**src/rtl/seq_detect_pkg.sv**
```systemverilog
// seq_detect_pkg: shared defaults, width helper and shadow-config type for seq_detect_prog
package seq_detect_pkg;
  localparam int MAX_LEN_DEF = 8;
  localparam int CNT_W_DEF = 8;
  localparam int CFG_PAT_W = 64;
  localparam int CFG_LEN_W = 7;
  function automatic int len_w(input int max_len);
    return $clog2(max_len + 1);
  endfunction
  // Sized for the largest supported MAX_LEN; unused upper bits load as zero
  typedef struct packed {
    logic [CFG_PAT_W-1:0] pattern;
    logic [CFG_LEN_W-1:0] len;
    logic                 overlap;
  } cfg_t;
endpackage

```
**src/rtl/sat_counter.sv**
```systemverilog
// sat_counter: W-bit up counter with synchronous clear that sticks at all-ones
module sat_counter #(
  parameter int W = 8
) (
  input  logic         clk,
  input  logic         reset,
  input  logic         inc,
  input  logic         clr,
  output logic [W-1:0] count
);
  logic [W-1:0] r_count;
  always_ff @(posedge clk or negedge reset)
    if (!reset) r_count <= '0;
    else if (clr) r_count <= '0;
    else if (inc && r_count != '1) r_count <= r_count + 1'b1;
  assign count = r_count;
endmodule

```
**src/rtl/seq_detect_prog.sv**
```systemverilog
// seq_detect_prog: runtime-programmable serial pattern detector with saturating match count
module seq_detect_prog
  import seq_detect_pkg::*;
#(
  parameter int MAX_LEN = MAX_LEN_DEF,
  parameter int CNT_W = CNT_W_DEF,
  localparam int LEN_W = len_w(MAX_LEN)
) (
  input  logic               clk,
  input  logic               reset,
  input  logic               inp_bit,
  input  logic               inp_valid,
  input  logic [MAX_LEN-1:0] cfg_pattern,
  input  logic [LEN_W-1:0]   cfg_len,
  input  logic               cfg_overlap,
  input  logic               cfg_load,
  input  logic               clr_count,
  output logic               seq_seen,
  output logic [CNT_W-1:0]   match_count
);
  cfg_t               r_cfg;
  logic [MAX_LEN-1:0] r_hist;
  logic [LEN_W-1:0]   r_fill;
  logic               r_seen;
  logic [MAX_LEN-1:0] w_hist_next;
  logic [LEN_W-1:0]   w_fill_next;
  logic [LEN_W-1:0]   w_len_clamp;
  logic [CFG_PAT_W-1:0] w_mask;
  logic               w_len_ok;
  logic               w_hit;
  logic               w_match;

  assign w_hist_next = {r_hist[MAX_LEN-2:0], inp_bit};
  assign w_fill_next = (r_fill == LEN_W'(MAX_LEN)) ? r_fill : r_fill + 1'b1;
  assign w_len_clamp = (cfg_len > LEN_W'(MAX_LEN)) ? LEN_W'(MAX_LEN) : cfg_len;
  // Only the low len bits of the shifted history take part in the compare
  assign w_mask = (CFG_PAT_W'(1) << r_cfg.len) - CFG_PAT_W'(1);
  assign w_len_ok = (r_cfg.len != '0) && (CFG_LEN_W'(w_fill_next) >= r_cfg.len);
  assign w_hit = ((CFG_PAT_W'(w_hist_next) ^ r_cfg.pattern) & w_mask) == '0;
  assign w_match = inp_valid & ~cfg_load & w_len_ok & w_hit;

  always_ff @(posedge clk or negedge reset)
    if (!reset) begin
      r_cfg  <= '0;
      r_hist <= '0;
      r_fill <= '0;
      r_seen <= 1'b0;
    end else if (cfg_load) begin
      r_cfg  <= '{pattern: CFG_PAT_W'(cfg_pattern), len: CFG_LEN_W'(w_len_clamp), overlap: cfg_overlap};
      r_hist <= '0;
      r_fill <= '0;
      r_seen <= 1'b0;
    end else if (inp_valid) begin
      r_hist <= w_hist_next;
      r_fill <= (w_match && !r_cfg.overlap) ? '0 : w_fill_next;
      r_seen <= w_match;
    end else begin
      r_seen <= 1'b0;
    end

  sat_counter #(.W(CNT_W)) u_cnt (
    .clk  (clk),
    .reset(reset),
    .inc  (w_match),
    .clr  (clr_count),
    .count(match_count)
  );

  assign seq_seen = r_seen;
endmodule

```
**config.mk**
```make
export PLATFORM = asap7
export DESIGN_NAME = seq_detect_prog
export DESIGN_NICKNAME = d
export VERILOG_FILES = /design/src/rtl/seq_detect_pkg.sv /design/src/rtl/sat_counter.sv /design/src/rtl/seq_detect_prog.sv
export SDC_FILE = /design/constraint.sdc
export NUM_CORES = 1
export LEC_CHECK = 0
export ABC_AREA = 1
export BUFFER_PORTS_ARGS = -buffer_cell BUFx2_ASAP7_75t_R
export CORE_MARGIN = 1
export CORE_UTILIZATION = 52
export CORNER = BC
export DETAILED_ROUTE_END_ITERATION = 6
export PLACE_DENSITY_LB_ADDON = 0.25
export SETUP_SLACK_MARGIN = 5.0
export SYNTH_ARGS = -nofsm -noshare
export SYNTH_HDL_FRONTEND = slang
export SYNTH_SLANG_ARGS = --single-unit
```
**constraint.sdc**
```tcl
# times in ps, capacitances in fF
create_clock -name clk -period 220 [get_ports clk]
set_input_delay 22 -clock clk [delete_from_list [all_inputs] [get_ports clk]]
set_output_delay 22 -clock clk [all_outputs]
set_load 2 [all_outputs]
```
==> metrics.txt <==
# TYPE chip_impl_metric gauge
chip_impl_info{name="post_synth_most_frequent_cells",value="DFFASRHQNx1 (33), NOR2x1 (30), INVx1 (27)"} 1
chip_impl_metric{name="width_of_the_die",unit="um"} 9.45
chip_impl_metric{name="routed_wirelength",unit="um"} 448
chip_impl_metric{name="sequentialPowerShare",unit="%"} 37.4
chip_impl_metric{name="drt_iter0_markers",unit=""} 56
chip_impl_metric{name="num_vias",unit=""} 1905
chip_impl_metric{name="synth_top_area_share",unit="%"} 43.3
chip_impl_metric{name="track_usage",unit="%"} 6.90
chip_impl_info{name="tritoncts",value="done"} 1
chip_impl_metric{name="gp_congestion",unit=""} 0.510
chip_impl_metric{name="share_of_cells_above_drive_strength_1",unit="%"} 32.2
chip_impl_metric{name="num_clock_sinks",unit=""} 33
chip_impl_metric{name="syn-cell-area",unit="um2"} 28.9
chip_impl_metric{name="final.min_clock_period",unit="ps"} 223
chip_impl_metric{name="power_frac_clock",unit="%"} 36.9
chip_impl_metric{name="core_region_area",unit="um2"} 53.9
chip_impl_metric{name="cts_made_buffers",unit=""} 5
chip_impl_metric{name="numPlacedInstances",unit=""} 325
chip_impl_info{name="hold_path_class",value="input port to register"} 1
chip_impl_metric{name="power.switching_fraction",unit="%"} 32.4
chip_impl_metric{name="synth_xor_xnor_area_share",unit="%"} 6.21
chip_impl_metric{name="post-route-period-util",unit="%"} 101
chip_impl_metric{name="port_buffers",unit=""} 27
chip_impl_metric{name="layout.nets",unit=""} 313
chip_impl_metric{name="die_area",unit="um2"} 89.4
chip_impl_metric{name="floorplan.initialDensity",unit="%"} 53.6
chip_impl_metric{name="fin_cells",unit=""} 349
chip_impl_metric{name="finish.instance_area",unit="um2"} 36.6
chip_impl_metric{name="overflow",unit=""} 0
chip_impl_info{name="synth_comb_area_leader",value="simple AND/OR/NAND/NOR gates"} 1
chip_impl_metric{name="worstPathArrival",unit="ps"} 247
chip_impl_metric{name="final-setup-viol-count",unit=""} 6
chip_impl_metric{name="synth-warning-count",unit=""} 1
chip_impl_metric{name="ant_nets",unit=""} 0
chip_impl_info{name="startpoint_type",value="register"} 1
chip_impl_metric{name="totalPowerFinal",unit="uW"} 482
chip_impl_metric{name="grt_start_max_net_pins",unit=""} 34
chip_impl_metric{name="async_reset_ff_share",unit="%"} 100
chip_impl_metric{name="drt_pass1_iterations",unit=""} 3
chip_impl_metric{name="number_of_pins_with_negative_max_slew_slack_in_the_final_report",unit=""} 0
chip_impl_info{name="synth_top_flop_cell",value="DFFASRHQNx1"} 1
chip_impl_metric{name="post_synthesis_share_of_cell_area_spent_on_full_adders_half_adders_and_majority_gates",unit="%"} 0
chip_impl_metric{name="grt_pass1_vias",unit=""} 1962
chip_impl_metric{name="synth-compound-area-share",unit="%"} 20.5
chip_impl_metric{name="cell_area_placed",unit="um2"} 34.5
chip_impl_metric{name="maxSlewHeadroom",unit="%"} 66.1
chip_impl_metric{name="cp_max_fo",unit=""} 5
chip_impl_info{name="post_synth_main_area_contributors",value="DFFASRHQNx1 (43%), NOR2x1 (9.1%), NAND2x1 (6.7%), OAI21x1 (6.5%), AO22x1 (4.5%)"} 1
chip_impl_info{name="run_status",value="finished, violations left"} 1
chip_impl_metric{name="timing.fmax",unit="MHz"} 4480
chip_impl_metric{name="finish.utilization",unit="%"} 67.9
chip_impl_metric{name="power_report.internal_total",unit="uW"} 326
chip_impl_metric{name="dpl_worst_slack",unit="ps"} -4.45
chip_impl_info{name="violations",value="negative setup slack"} 1
chip_impl_info{name="clock_tree.root_cell",value="BUFx2"} 1
chip_impl_metric{name="drt-wirelength-per-cell",unit="um"} 1.28
chip_impl_info{name="grt_setup_unrepaired",value="yes"} 1
chip_impl_metric{name="overall_die_height",unit="um"} 9.45
chip_impl_metric{name="area_growth_syn_to_layout",unit="%"} 26.7
chip_impl_info{name="worst-setup-path-type",value="register to register"} 1
chip_impl_metric{name="timing_worst_slew_pin_value",unit="ps"} 109
chip_impl_metric{name="synth.ff_latch_count",unit=""} 33
chip_impl_metric{name="netlist_instances",unit=""} 207
chip_impl_metric{name="drv_cap",unit=""} 0
chip_impl_info{name="critPathCaptureType",value="register"} 1
chip_impl_metric{name="antennaDiodeCount",unit=""} 0
chip_impl_metric{name="switching_power",unit="uW"} 156
chip_impl_metric{name="power_density",unit="nW/um2"} 13200
chip_impl_metric{name="fin_worst_skew",unit="ps"} 3.18
chip_impl_metric{name="clock_tree.htree_level_count",unit=""} 2
chip_impl_info{name="yosys.area.top_type",value="DFFASRHQNx1"} 1
chip_impl_metric{name="via_per_inst",unit=""} 5.46
chip_impl_metric{name="ios",unit=""} 28
chip_impl_metric{name="m3WireLength",unit="um"} 238
chip_impl_metric{name="post_synth.cell_area_avg",unit="um2"} 0.140
chip_impl_metric{name="report.final.hold_viol_count",unit=""} 0
chip_impl_metric{name="synth_seq_area_share",unit="%"} 43.3
chip_impl_metric{name="insertion_delay_of_the_later_clocked_pin_in_the_worst_skew_pair",unit="ps"} 37
chip_impl_metric{name="p_comb_share",unit="%"} 25.7
chip_impl_metric{name="rows",unit=""} 27
chip_impl_metric{name="drc",unit=""} 0
chip_impl_metric{name="grt_pass1_wl",unit="um"} 791
chip_impl_metric{name="fin_tns_setup",unit="ps"} -13.4
chip_impl_metric{name="hold_slack",unit="ps"} 2.98
chip_impl_info{name="synthMostInstantiatedCell",value="DFFASRHQNx1"} 1
chip_impl_metric{name="worst_ep_required_time",unit="ps"} 244
chip_impl_metric{name="p_leak",unit="nW"} 17.6
chip_impl_metric{name="yosysUniqueCellTypes",unit=""} 25
chip_impl_metric{name="synth_simple_gate_area_share",unit="%"} 22.8
chip_impl_metric{name="hpwl",unit="um"} 344
chip_impl_metric{name="dr_wl_m4",unit="um"} 23
chip_impl_metric{name="cts.path.max_buffers",unit=""} 2
chip_impl_metric{name="setup_ws",unit="ps"} -3.09
chip_impl_metric{name="peakVddDrop",unit="mV"} 4.06
chip_impl_metric{name="clk_pin_slew_worst_paths",unit="ps"} 23
chip_impl_metric{name="m2Wirelength",unit="um"} 163
## cells in the final DEF (no fill, tap or decap)
master | netlist | layout
NOR2x2 | 3 | 3
AO21x1 | 12 | 12
BUFx12 | 0 | 1
AND3x2 | 1 | 1
OAI21x1 | 16 | 16
NAND2x2 | 2 | 2
NOR2x1 | 30 | 30
XNOR2x2 | 4 | 4
TIEHIx1 | 1 | 33
AND4x1 | 1 | 1
DFFASRHQNx1 | 33 | 33
XNOR2x1 | 1 | 1
XOR2x1 | 1 | 1
NAND2x1 | 22 | 22
AND3x1 | 3 | 3
AOI21x1 | 11 | 11
AO22x1 | 10 | 10
AND2x2 | 5 | 5
OA21x2 | 4 | 4
BUFx2 | 5 | 47
NAND3x1 | 2 | 1
OR2x2 | 1 | 1
BUFx6f | 1 | 1
INVx2 | 6 | 7
BUFx3 | 0 | 11
NAND3x2 | 0 | 1
INVx1 | 27 | 26
BUFx8 | 0 | 2
XOR2x2 | 5 | 5
## final cells by class
cell class	instances	area, um2
Multi-Input combinational cell	134	14.4
Sequential cell	33	12.5
Tap cell	54	1.57
Fill cell	333	17.3
Tie cell	33	1.44
Clock buffer	8	0.948
Timing Repair Buffer	54	4.17
Inverter	33	1.55
## kinds of logic (layout without fill, tap and decap cells)
logic type | count (synthesis) | after routing
XOR/XNOR | 11 | 11
buffers and inverters | 39 | 95
flip-flops | 33 | 33
AO/OA/AOI/OAI | 53 | 53
other | 1 | 33
AND/OR/NAND/NOR | 70 | 70
## repair_timing
action	in CTS	in global routing
endpoints found under the hold margin	14	1
setup buffers	1	0
resized for setup	1	0
setup endpoints to repair	8	8
hold buffers	14	1
pin swaps	2	0
## flip-flops by register name, summed over array words and instances, names as in the netlist
name	count
u_cnt.count	8
r_hist	7
r_fill	4
r_cfg	13
seq_seen	1
## power groups by stage
stage,clock (mW),sequential (mW),combinational (mW)
finish,0.177,0.180,0.124
global route,0.186,0.181,0.130
CTS,0.179,0.180,0.124
detailed placement,0,0.186,0.116
global placement,0,0.186,0.116
floorplan,0,0.186,0.0899
## per-layer routing
layer	track usage, %	vias to the layer above	part of all wire (%)
M7	0	-	0
M6	0	0	0
M5	3.09	0	5.1
M4	1.90	26	5.1
M3	15.3	58	53
M2	13.2	1034	36
M1	-	787	-
## critical path: stages, from the launching register on
cell and delay (ps):
DFFASRHQNx1 60, XNOR2x1 27, NAND2x1 14, OAI21x1 10
NAND2x1 11, NAND2x1 8, AOI21x1 21, NAND2x2 10
OAI21x1 24, NOR2x1 14, NOR2x1 9
## path summary, 6_finish.rpt
path / startpoint / to / slack (ps) / cells after the start
max in group asynchronous: reset / r_hist[3] / 186 / 2
min in group asynchronous: reset / seq_seen / 11 / 2
worst min register to register: r_hist[0] / r_hist[1] / 51 / 2
worst min-delay path: cfg_load / r_cfg[4] / 3 / 3
worst max register to register: r_fill[0] / u_cnt.count[3] / -3 / 10
worst max-delay path: r_fill[0] / u_cnt.count[3] / -3 / 10
Power figures use the tool's default switching activity.
